==> src/rtl/ezm_pkg.sv <==
// Shared types and constants for the ezm accumulator core and its program sequencer.
// Opcode patterns are expressed as mask/value pairs so decoders can match don't-care bits.
package ezm_pkg;

    typedef enum logic [1:0] {
        ST_IDLE  = 2'd0,
        ST_RUN   = 2'd1,
        ST_DRAIN = 2'd2,
        ST_DONE  = 2'd3
    } state_t;

    localparam int EZM_DEPTH     = 16;
    localparam int EZM_IW        = 6;
    localparam int EZM_DW        = 8;
    localparam int EZM_MAX_STEPS = 255;

    // OP_LOAD = 6'b1xxxxx, OP_BR = 6'b011xxx
    localparam logic [5:0] OP_LOAD_MASK = 6'b100000;
    localparam logic [5:0] OP_LOAD_VAL  = 6'b100000;
    localparam logic [5:0] OP_BR_MASK   = 6'b111000;
    localparam logic [5:0] OP_BR_VAL    = 6'b011000;

    function automatic logic is_op_load(input logic [5:0] instr);
        return (instr & OP_LOAD_MASK) == OP_LOAD_VAL;
    endfunction

    function automatic logic is_op_br(input logic [5:0] instr);
        return (instr & OP_BR_MASK) == OP_BR_VAL;
    endfunction

endpackage

==> src/rtl/ezm_seq_ctrl_mem.sv <==
// Program store for the sequencer: synchronous write, asynchronous read, no array reset
// so a loaded program survives a sequencer reset.
module ezm_prog_mem
    import ezm_pkg::*;
#(
    parameter int DEPTH = EZM_DEPTH,
    parameter int IW    = EZM_IW,
    parameter int AW    = $clog2(DEPTH)
) (
    input  logic          clk,
    input  logic          wr_en,
    input  logic [AW-1:0] wr_addr,
    input  logic [IW-1:0] wr_data,
    input  logic [AW-1:0] rd_addr,
    output logic [IW-1:0] rd_data
);

    logic [IW-1:0] mem_r [DEPTH];

    // Word write from the load port.
    always_ff @(posedge clk) begin
        if (wr_en) begin
            mem_r[wr_addr] <= wr_data;
        end
    end

    assign rd_data = mem_r[rd_addr];

endmodule

==> src/rtl/ezm_seq_ctrl.sv <==
// Program sequencer for the ezm accumulator core: loads a program, feeds instructions in
// step with the core's fetch/execute phases, and captures the final accumulator.
module ezm_seq_ctrl
    import ezm_pkg::*;
#(
    parameter int DEPTH     = EZM_DEPTH,
    parameter int IW        = EZM_IW,
    parameter int DW        = EZM_DW,
    parameter int MAX_STEPS = EZM_MAX_STEPS
) (
    input  logic                   clk,
    input  logic                   rst,
    input  logic                   load_clr,
    input  logic                   load_en,
    input  logic [IW-1:0]          load_data,
    input  logic                   start,
    input  logic                   abort,
    input  logic [DW-1:0]          cpu_out,
    output logic [IW-1:0]          cpu_in,
    output logic                   cpu_rst,
    output logic                   busy,
    output logic                   done,
    output logic                   timeout,
    output logic                   overflow,
    output logic [$clog2(DEPTH):0] prog_len,
    output logic [DW-1:0]          result
);

    localparam int AW = $clog2(DEPTH);
    localparam int PW = AW + 1;
    localparam int SW = $clog2(MAX_STEPS + 1);

    state_t        state_r, state_s;
    logic          phase_r, phase_s;
    logic [SW-1:0] step_r, step_s;
    logic [IW-1:0] ir_r, ir_s;
    logic          timeout_r, timeout_s;
    logic [DW-1:0] result_r, result_s;
    logic          busy_r, done_r, cpu_rst_r;
    logic [PW-1:0] prog_len_r;
    logic          overflow_r;

    logic [IW-1:0] cpu_in_s;
    logic [IW-1:0] mem_rd_s;
    logic          load_ok_s;
    logic          mem_full_s;
    logic          mem_we_s;
    logic          start_ok_s;
    logic          abort_hit_s;
    logic          at_end_s;
    logic          budget_out_s;
    logic          run_next_s;

    assign load_ok_s    = (state_r == ST_IDLE) || (state_r == ST_DONE);
    assign mem_full_s   = (prog_len_r == PW'(DEPTH));
    assign mem_we_s     = load_ok_s && load_en && !load_clr && !mem_full_s;
    assign start_ok_s   = load_ok_s && start && (prog_len_r != {PW{1'b0}}) && !load_en && !load_clr;
    assign abort_hit_s  = abort && ((state_r == ST_RUN) || (state_r == ST_DRAIN));
    // In phase 0 the core presents its pc; anything at or past the program length ends the run.
    assign at_end_s     = (32'(cpu_out) >= 32'(prog_len_r));
    assign budget_out_s = (step_r == SW'(MAX_STEPS));
    assign run_next_s   = (state_s == ST_RUN) || (state_s == ST_DRAIN);

    ezm_prog_mem #(
        .DEPTH (DEPTH),
        .IW    (IW),
        .AW    (AW)
    ) u_mem (
        .clk     (clk),
        .wr_en   (mem_we_s),
        .wr_addr (prog_len_r[AW-1:0]),
        .wr_data (load_data),
        .rd_addr (cpu_out[AW-1:0]),
        .rd_data (mem_rd_s)
    );

    // Next-state, instruction feed and run bookkeeping.
    always_comb begin
        state_s   = state_r;
        phase_s   = 1'b0;
        step_s    = step_r;
        ir_s      = ir_r;
        timeout_s = timeout_r;
        result_s  = result_r;
        cpu_in_s  = {IW{1'b0}};
        if (abort_hit_s) begin
            state_s = ST_IDLE;
        end else begin
            case (state_r)
                ST_IDLE, ST_DONE: begin
                    if (start_ok_s) begin
                        state_s   = ST_RUN;
                        step_s    = {SW{1'b0}};
                        timeout_s = 1'b0;
                        ir_s      = {IW{1'b0}};
                    end else begin
                        state_s = state_r;
                    end
                end
                ST_RUN: begin
                    phase_s = ~phase_r;
                    if (phase_r) begin
                        cpu_in_s = ir_r;
                    end else if (at_end_s) begin
                        state_s = ST_DRAIN;
                        ir_s    = {IW{1'b0}};
                    end else if (budget_out_s) begin
                        timeout_s = 1'b1;
                        state_s   = ST_DRAIN;
                        ir_s      = {IW{1'b0}};
                    end else begin
                        cpu_in_s = mem_rd_s;
                        ir_s     = mem_rd_s;
                        step_s   = step_r + SW'(1);
                    end
                end
                // The core sits in its execute phase here, so cpu_out is the accumulator.
                ST_DRAIN: begin
                    result_s = cpu_out;
                    state_s  = ST_DONE;
                end
                default: begin
                    state_s = ST_IDLE;
                end
            endcase
        end
    end

    // Sequencer state and registered status outputs.
    always_ff @(posedge clk) begin
        if (rst) begin
            state_r   <= ST_IDLE;
            phase_r   <= 1'b0;
            step_r    <= {SW{1'b0}};
            ir_r      <= {IW{1'b0}};
            timeout_r <= 1'b0;
            result_r  <= {DW{1'b0}};
            busy_r    <= 1'b0;
            done_r    <= 1'b0;
            cpu_rst_r <= 1'b1;
        end else begin
            state_r   <= state_s;
            phase_r   <= phase_s;
            step_r    <= step_s;
            ir_r      <= ir_s;
            timeout_r <= timeout_s;
            result_r  <= result_s;
            busy_r    <= run_next_s;
            done_r    <= (state_s == ST_DONE);
            cpu_rst_r <= ~run_next_s;
        end
    end

    // Load port: write pointer doubles as program length; load_clr wins over load_en.
    always_ff @(posedge clk) begin
        if (rst) begin
            prog_len_r <= {PW{1'b0}};
            overflow_r <= 1'b0;
        end else if (load_ok_s && load_clr) begin
            prog_len_r <= {PW{1'b0}};
            overflow_r <= 1'b0;
        end else if (load_ok_s && load_en) begin
            if (mem_full_s) begin
                overflow_r <= 1'b1;
            end else begin
                prog_len_r <= prog_len_r + PW'(1);
            end
        end
    end

    assign cpu_in   = cpu_in_s;
    assign cpu_rst  = cpu_rst_r;
    assign busy     = busy_r;
    assign done     = done_r;
    assign timeout  = timeout_r;
    assign overflow = overflow_r;
    assign prog_len = prog_len_r;
    assign result   = result_r;

endmodule
==> config.mk <==
export PLATFORM = ihp-sg13g2
export DESIGN_NAME = ezm_seq_ctrl
export DESIGN_NICKNAME = d
export VERILOG_FILES = /design/src/rtl/ezm_pkg.sv /design/src/rtl/ezm_seq_ctrl_mem.sv /design/src/rtl/ezm_seq_ctrl.sv
export SDC_FILE = /design/constraint.sdc
export NUM_CORES = 1
export LEC_CHECK = 0
export ABC_AREA = 1
export BUFFER_PORTS_ARGS = -buffer_cell sg13g2_buf_2
export CAP_MARGIN = 0
export CORE_MARGIN = 24
export CORE_UTILIZATION = 54
export CTS_BUF_LIST = sg13g2_buf_2
export DETAILED_ROUTE_END_ITERATION = 7
export PLACE_DENSITY_LB_ADDON = 0.12
export SETUP_SLACK_MARGIN = 0.4
export SYNTH_ARGS = -nofsm -noshare
export SYNTH_HDL_FRONTEND = slang
export SYNTH_SLANG_ARGS = --single-unit
==> constraint.sdc <==
create_clock -name clk -period 1.3 [get_ports clk]
set_input_delay 0.26 -clock clk [delete_from_list [all_inputs] [get_ports clk]]
set_output_delay 0.26 -clock clk [all_outputs]
set_load 0.05 [all_outputs]
### Word level (Yosys, flattened, before mapping)

Memory sizes are Yosys's and may differ from the RTL's.
Cells that the tools add are included.

* bits in registers: 35
* RAM bits: 96
* input bits: 20
* output and inout port bits: 24
* logic and storage cells: 85
* memories kept: 1

* add/sub/neg operators: 2
* $lt $le $gt $ge: 1
* equal/unequal tests: 13
* muxes and demuxes: 25
* bitwise gates (word level): 5
* reduce and logical (&&, ||, !) cells: 27

Memories
* u_mem.mem_r: words 16, width 6, read ports 1, clocked after Yosys merged registers in 0, wr ports 1, RTL line ezm_seq_ctrl_mem.sv:18 `logic [IW-1:0] mem_r [DEPTH];`

Operator list (number)
* 2-to-1 mux 6 bit: 6
* 2-to-1 mux 8 bit: 4
* case mux 8 bit (2 select lines): 1
* case mux 6 bit (2 select lines): 1
* AND reduction 6 bit: 2
* 2-to-1 mux 2 bit: 5
* != test 2 bit, second input constant: 5
* logical AND 1 bit: 9
* adder 8 x 1 -> 8 bit, second input constant: 1
* == test 2 bit, second input constant: 4
* == test 8 bit, second input constant: 1
* >= comparator 8 x 5 -> 1 bit: 1
* 2-to-1 mux 1 bit: 6
* case mux 2 bit (3 select lines): 1
* AND reduction 2 bit: 3
* adder 5 x 1 -> 5 bit, second input constant: 1
* == test 5 bit, second input constant: 1
* NOT 1 bit: 5
* nonzero test 5 bit: 1
* == test 2 x 1 -> 1 bit, second input constant: 2
* OR reduction 2 bit: 2
* logical NOT 1 bit: 3
* logical OR 1 bit: 3
* AND reduction 3 bit: 1
* other kinds (4): 4

### Longest topological paths before layout

Gate-level depths: netlist of the first run.

* word-level depth: 12
* gate-level depth with buffers: 16
* gate-level depth less buffers: 15

### Hierarchy

A second synthesis of the first run with hierarchy kept.

* cell total of the unflattened synthesis: 833
* area total of the unflattened synthesis: 12314.3 um2

By module, submodules not included
* ezm_prog_mem: times used 1, cells each 592, area an instance 8879.7 um2, sequential area each 4702.9 um2
* ezm_seq_ctrl: times used 1, cells each 241, area an instance 3434.6 um2, sequential area each 1714.6 um2

### Worst setup path after synthesis of the first run

Ideal clock, no wire load.

* path kind: flip-flop to output port
* start point: register prog_len_r[2], in the netlist prog_len[2]
* end point: output port cpu_in[0]
* data arrival time: 1.363 ns
* data required time: 1.040 ns
* setup slack: -0.323 ns
* cell stages (with the launch flop): 12
* buffers on the path: 1
* cells stage by stage: dfrbpq_1 -> buf_8 -> nor2_1 -> nor2_1 -> nand2_1 -> nand2_1 -> nand2_2 -> nand2_2 -> nand2_2 -> nor2_2 -> nand3_1 -> a21oi_1

* cells in the longest elaborated chain, start to end: 5

RTL lines
* start, declared: RTL line ezm_seq_ctrl.sv:40 `logic [PW-1:0] prog_len_r;`
* start signal, assigned: RTL line ezm_seq_ctrl.sv:157 `prog_len_r <= {PW{1'b0}};`
* start signal, assigned: RTL line ezm_seq_ctrl.sv:160 `prog_len_r <= {PW{1'b0}};`
* start signal, assigned: RTL line ezm_seq_ctrl.sv:166 `prog_len_r <= prog_len_r + PW'(1);`
* >= comparator 8 x 5 -> 1 bit: RTL line ezm_seq_ctrl.sv:60 `assign at_end_s = (32'(cpu_out) >= 32'(prog_len_r));`
* 2-to-1 mux 6 bit: RTL line ezm_seq_ctrl.sv:104 `end else if (at_end_s) begin`
* 2-to-1 mux 6 bit: RTL line ezm_seq_ctrl.sv:102 `if (phase_r) begin`
* 2-to-1 mux 6 bit: RTL line ezm_seq_ctrl.sv:89 `case (state_r)`
* 2-to-1 mux 6 bit: RTL line ezm_seq_ctrl.sv:86 `if (abort_hit_s) begin`
* end, declared: RTL line ezm_seq_ctrl.sv:19 `output logic [IW-1:0] cpu_in,`

No other way between the ends.

### Worst setup path in the final report of the first run

* start point: register step_r[0]
* end point: register ir_r[3]

* cells in the longest elaborated chain, start to end: 5

RTL lines
* start, declared: RTL line ezm_seq_ctrl.sv:35 `logic [SW-1:0] step_r, step_s;`
* start signal, assigned: RTL line ezm_seq_ctrl.sv:134 `step_r <= {SW{1'b0}};`
* start signal, assigned: RTL line ezm_seq_ctrl.sv:144 `step_r <= step_s;`
* == test 8 bit: RTL line ezm_seq_ctrl.sv:61 `assign budget_out_s = (step_r == SW'(MAX_STEPS));`
* 2-to-1 mux 6 bit: RTL line ezm_seq_ctrl.sv:107 `end else if (budget_out_s) begin`
* 2-to-1 mux 6 bit: RTL line ezm_seq_ctrl.sv:104
* 2-to-1 mux 6 bit
* case mux 6 bit (2 select lines): RTL line ezm_seq_ctrl.sv:89
* end signal, assigned: RTL line ezm_seq_ctrl.sv:135 `ir_r <= {IW{1'b0}};`
* end signal, assigned: RTL line ezm_seq_ctrl.sv:145 `ir_r <= ir_s;`
* end, declared: RTL line ezm_seq_ctrl.sv:36 `logic [IW-1:0] ir_r, ir_s;`

No other way between the ends.
A chain may end at the register's enable or synchronous reset.

==> flow_summary.yaml, run 1 <==
sta:
  hold_viol_final: 0
  whs_ns: 0.136
  fin_tns_setup_ns: -26.30
  fin_crit_sh_pct: 163
  setup_viol: 124
  fin_ws_ns: -0.825
  max_freq_mhz: 471
  rsz0062_at_grt: "true"
  worstMarginPinSlew_ns: 0.261
  drv_fanout: 1
  slew_viol_final: 0
  layout_min_cycle_time_ns: 2.13
  skew_ns: 0.0321
  relSlewSlack_pct: 89.6
global_route:
  antenna_found_initial: 0
  grt_pass1_vias: 6762
  grt_pass1_wl_um: 43000
  overflow: 0
  grt.total_usage_pct: 9.42
  grt_max_degree: 17
worst_setup_path:
  cp.required_ns: 1.63
  cp.arrival_ns: 2.46
  crit_path_end_kind: "register"
  r2r-start: "step_r[0]"
  startpoint_type: "register"
  startpoint: "step_r[0]"
  worstSetupPathType: "reg -> reg"
  crit_fanout: 6
  worstRegToRegCells: 20
  r2r_setup_slack_ns: -0.83
  r2r-end: "ir_r[3]"
layout:
  synthToLayoutAreaGrowth_pct: 39.7
  antennaDiodeCount: 0
  ff_latch_area_sq_mm: 0.00646
  nFillCells: 842
  drive_gt1_share_pct: 25.0
  nets: 1265
  multi_input_area_sq_mm: 0.00488
  fin_area_sq_mm: 0.0168
placed_design:
  dp_hpwl_um: 19500
  io_buffers: 43
  place_area_sq_mm: 0.0145
  gp_congestion: 0.531
floorplanning:
  dieHeight_um: 197
  io_pins: 44
  core_sq_mm: 0.0214
  dieArea_sq_mm: 0.0390
  core.rowCount: 38
  chipWidth_um: 197
  start_util_pct: 56.2
  taps: 0
detailed_routing:
  dr_wl_metal3_um: 12700
  ant_nets: 0
  drt_iter0_markers: 541
  drt_drc_violations_left: 0
  wl_metal2_um: 15900
  drt_pre_antenna_iters: 5
  vias_per_cell: 5.84
  avgRoutedWirePerCell_um: 25.1
  routed_wl_um: 31300
  dr_total_vias: 7286
  wl_metal4_um: 2710
clock_tree:
  root_buffer: "buf_2"
  numCtsBuffers: 49
  clk_pin_slew_ns: 0.06
  cts.sinks: 131
  clk_latency_ns: 0.46
  cts_tree: "done"
  clockBufferDepth: 3
  htreeDepth: 5
synthesis:
  syn_area_sq_mm: 0.0121
  netlist_instances: 808
  synth.avg_cell_area_sq_um: 14.9
  ys_seq_area_share_pct: 53.2
  yosys_register_bits: 131
  synth-warning-count: 1
  yosysUniqueCellTypes: 28
power:
  total_power_uw: 10000
  vdd_drop_max_uv: 10200
  p_leak_uw: 0.423
  powerDensity_mw_per_mm2: 593
worst_hold_path:
  hp-start: "cpu_out[6]"
  worstHoldPathType: "in -> reg"
  hold_path_end: "result[6]"
  hold_depth: 4
outcome:
  status: "complete, but fails checks"
  failed_checks: "max-fanout violations, negative setup slack"
flow_run:
  drv_cap: 0
[registers in the layout, summed over array words and instances (netlist names)]
signal and cells:
result 8, step_r 8, u_mem.mem_r 96, ir_r 6
phase_r 1, overflow 1, cpu_rst 1, timeout 1
busy 1, state_r 2, prog_len 5, done 1
[critical path, cell delays in order (launching register included)]
cell and delay [ns]:
dfrbpq_2 0.20, nand3_1 0.15, nor3_2 0.14, nand4_1 0.20, inv_1 0.10, nor2_2 0.09
buf_1 0.09, nand3_1 0.08, buf_1 0.09, buf_1 0.07, buf_1 0.07, buf_1 0.07
buf_1 0.07, buf_1 0.07, buf_1 0.07, buf_1 0.08, buf_1 0.08, buf_1 0.07
nand2_1 0.07, nand4_1 0.07, nand2_1 0.08
[placed cells by master (no fill, tap or decap), types with 15 or more instances in the layout]
master    synthesis  final
buf_1            24    173
o21ai_1         156    156
nand2_1         178    133
tiehi             1    131
buf_2            15    112
dfrbpq_1        131    110
inv_1            86     87
nand2_2          15     60
a21oi_1          70     56
buf_8             4     54
nand3_1          47     47
dfrbpq_2          0     21
nor2_2            7     15
a21oi_2           1     15
[repair_timing]
| action | in CTS | in global routing |
|---|---|---|
| pin swaps | 37 | 31 |
| gates resized for setup | 86 | 93 |
| endpoints found under the hold margin | 6 | 3 |
| hold buffers | 2 | 3 |
| cloned | 0 | 0 |
| setup buffers | 61 | 39 |
| setup endpoints to repair | 150 | 153 |
[cells by family after synthesis]
logic type	after synthesis	synth area share, %
buf+inv	145	8.83
flops	131	53.2
simple gates	302	20.6
other cells	1	0.0602
xor+xnor	1	0.120
compound gates	228	17.2
[per-layer routing]
metal,vias to the layer above,share of wire [%],track usage (%)
Metal4,6,8.6,0.419
Metal5,-,0.10,0
Metal3,380,40,14.4
Metal2,3421,51,23.9
Metal1,3479,-,-
[area by class of cell]
class | count | area share (%)
tie | 131 | 5.64
clock inverter | 3 | 0.0970
multi-input combinational | 531 | 29.0
timing repair buffer | 308 | 21.0
sequential | 131 | 38.3
clock buffer | 50 | 2.69
inverter | 93 | 3.30
[synthesized netlist by cell type]
library cell  instances  area share [%]
nand2_1             178              11
xnor2_1               1            0.12
nor2_2                7            0.63
nor2b_2               2            0.21
nand3_1              47             3.5
nor3_1                8            0.60
buf_1                24             1.4
tiehi                 1           0.060
a22oi_1               1           0.090
nor2b_1               2            0.15
nand2b_1             10            0.75
nand2_2              15             1.4
nand4_1               8            0.72
nor2_1               18             1.1
inv_2                 4            0.24
buf_8                 4            0.78
nor4_1                1           0.090
o21ai_1             156              12
buf_2                15             1.1
inv_4                 3            0.27
or2_1                 1           0.075
nor3_2                4            0.54
a21oi_2               1            0.12
buf_4                 9             1.1
a21oi_1              70             5.3
inv_1                86             3.9
nand3b_1              1            0.11
dfrbpq_1            131              53
[where the power goes]
part           switching, uW  total (uW)  internal [uW]
sequential               173        6130           5960
combinational           1130        1990            861
clock                   1110        1870            763
total                   2410       10000           7580
[stage by stage]
step / instances / util (%) / worst slack (ns)
floorplan: 938 / - / -0.0972
global placement: 1089 / 67.6 / -0.375
detailed placement: 1089 / 67.6 / -0.406
CTS: 1205 / 74.2 / -0.488
global route: 1247 / 78.5 / -0.962
finish: 1247 / 78.5 / -0.825
[how the worst max path moves through the flow]
stage / to / slack, ns / cells past startpoint
5_1_grt: ir_r[3] / -0.96 / 20
3_5_place_dp: cpu_in[0] / -0.41 / 12
4_1_cts: cpu_in[4] / -0.49 / 11
2_1_floorplan: cpu_in[0] / -0.1 / 11
3_3_place_gp: cpu_in[2] / -0.37 / 12
6_report: ir_r[3] / -0.83 / 20
Power figures use the tool's default switching activity.
==> run 2, diff against run 1 <==
- CORE_MARGIN: 24 -> 17
==> run 2 against run 1 <==
- the flow still finishes with violations (max-fanout violations, negative setup slack)
- via count is 6.9% lower
- sequential power hardly changed
- critical path type unchanged
- combinational power shrank 3%
- count of clock-buffer cells in the layout is 2 higher
==> flow_summary.yaml, run 2 (synthesis results as in run 1) <==
sta:
  setup_viol: 122
  fin_tns_setup_ns: -22.35
  rsz0062_at_grt: "true"
  worstMarginPinSlew_ns: 0.309
  hold_viol_final: 0
  slew_viol_final: 0
  relSlewSlack_pct: 87.7
  fin_crit_sh_pct: 144
  drv_fanout: 1
  whs_ns: 0.0804
  fin_ws_ns: -0.572
  skew_ns: 0.0313
  max_freq_mhz: 534
  layout_min_cycle_time_ns: 1.87
detailed_routing:
  drt_iter0_markers: 491
  routed_wl_um: 28000
  ant_nets: 0
  vias_per_cell: 5.60
  drt_drc_violations_left: 0
  drt_pre_antenna_iters: 5
  dr_wl_metal3_um: 11300
  avgRoutedWirePerCell_um: 23.1
  dr_total_vias: 6783
  wl_metal2_um: 14800
  wl_metal4_um: 1910
worst_setup_path:
  cp.arrival_ns: 2.18
  crit_path_end_kind: "register"
  worstSetupPathType: "reg -> reg"
  worstRegToRegCells: 19
  cp.required_ns: 1.61
  startpoint_type: "register"
  crit_fanout: 7
  r2r-end: "ir_r[0]"
  r2r-start: "step_r[2]"
  r2r_setup_slack_ns: -0.57
worst_hold_path:
  hold_path_end: "u_mem.mem_r[2][2]"
  hold_depth: 3
  hp-start: "load_data[2]"
  worstHoldPathType: "in -> reg"
layout:
  nets: 1227
  final_cell_mix: "156 x o21ai_1, 149 x nand2_1, 134 x buf_1"
  largest_reg_flops: 96
  layout_commonest_cell: "o21ai_1"
  antennaDiodeCount: 0
  synthToLayoutAreaGrowth_pct: 36.0
  drive_gt1_share_pct: 24.4
  regMostFlops: "u_mem.mem_r"
  fin_area_sq_mm: 0.0164
floorplanning:
  core_sq_mm: 0.0219
  io_pins: 44
  taps: 0
  chipWidth_um: 183
  core.rowCount: 39
  dieArea_sq_mm: 0.0337
  start_util_pct: 55.0
  dieHeight_um: 183
clock_tree:
  numCtsBuffers: 49
  clk_pin_slew_ns: 0.06
  clk_latency_ns: 0.46
  htreeDepth: 5
  clockBufferDepth: 3
  cts_tree: "done"
  root_buffer: "buf_2"
  cts.sinks: 131
global_route:
  overflow: 0
  grt_pass1_wl_um: 41300
  grt_pass1_vias: 6473
  antenna_found_initial: 0
  grt_max_degree: 17
  grt.total_usage_pct: 10.6
flow_run:
  drv_cap: 0
outcome:
  status: "complete, but fails checks"
  failed_checks: "max-fanout violations, negative setup slack"
placed_design:
  io_buffers: 43
  gp_congestion: 0.510
  dp_hpwl_um: 19800
  place_area_sq_mm: 0.0146
power:
  powerDensity_mw_per_mm2: 604
  vdd_drop_max_uv: 26200
  p_leak_uw: 0.466
run 2: worst max path at each step:
| stage | start | endpoint | slack (ns) | cells after the start |
|---|---|---|---|---|
| 2_1_floorplan | prog_len[2] | cpu_in[0] | -0.1 | 11 |
| 3_3_place_gp | cpu_out[2] | cpu_in[0] | -0.34 | 12 |
| 3_5_place_dp | cpu_out[2] | cpu_in[4] | -0.51 | 13 |
| 4_1_cts | prog_len[1] | cpu_in[4] | -0.52 | 11 |
| 5_1_grt | step_r[2] | ir_r[0] | -0.73 | 19 |
| 6_report | step_r[2] | ir_r[0] | -0.57 | 19 |
run 2: layout make-up:
class / instances / area (sq um)
clock buffers: 52 / 472
inverters: 93 / 555
multi-input cells: 531 / 4810
clock inverters: 3 / 16.3
flip-flops and latches: 131 / 6450
tie cells: 131 / 951
fillers: 952 / 5540
repair buffers: 270 / 3150
run 2: per-stage QoR:
stage               total power (uW)  util [%]  setup slack (ns)  instances
floorplan                       7030         -           -0.0972        938
global placement                7550      66.5            -0.344       1091
detailed placement              7610      66.6            -0.513       1093
CTS                             9430      70.7            -0.517       1180
global route                   10300      74.8            -0.734       1211
finish                          9900      74.8            -0.572       1211
run 2: report_power, final:
part           internal, uW  switching (uW)
clock                   790            1060
combinational           865            1060
sequential             5960             162
total                  7610            2290
run 2: worst max-delay path, stage by stage, from the launching register on:
cell	delay, ns
dfrbpq_1	0.20
nand3_1	0.13
nor3_2	0.11
nand4_1	0.17
inv_1	0.10
nor2_2	0.09
nand3_1	0.07
buf_1	0.08
buf_1	0.08
buf_1	0.08
buf_1	0.08
buf_1	0.07
buf_1	0.06
buf_1	0.06
buf_1	0.06
buf_1	0.07
buf_1	0.07
nand2_1	0.05
nand4_1	0.05
nand2_1	0.07
run 2: routing by layer:
metal | part of all wire [%] | track usage, %
Metal5 | 0.082 | 0
Metal4 | 6.8 | 0.668
Metal3 | 40 | 15.8
Metal2 | 53 | 27.3
run 2: repair_timing:
action,in CTS,in global routing
resized for setup,34,109
setup buffers,29,31
hold buffers,3,0
endpoints found under the setup margin,154,155
pin swaps,19,33
hold endpoints to repair,3,0
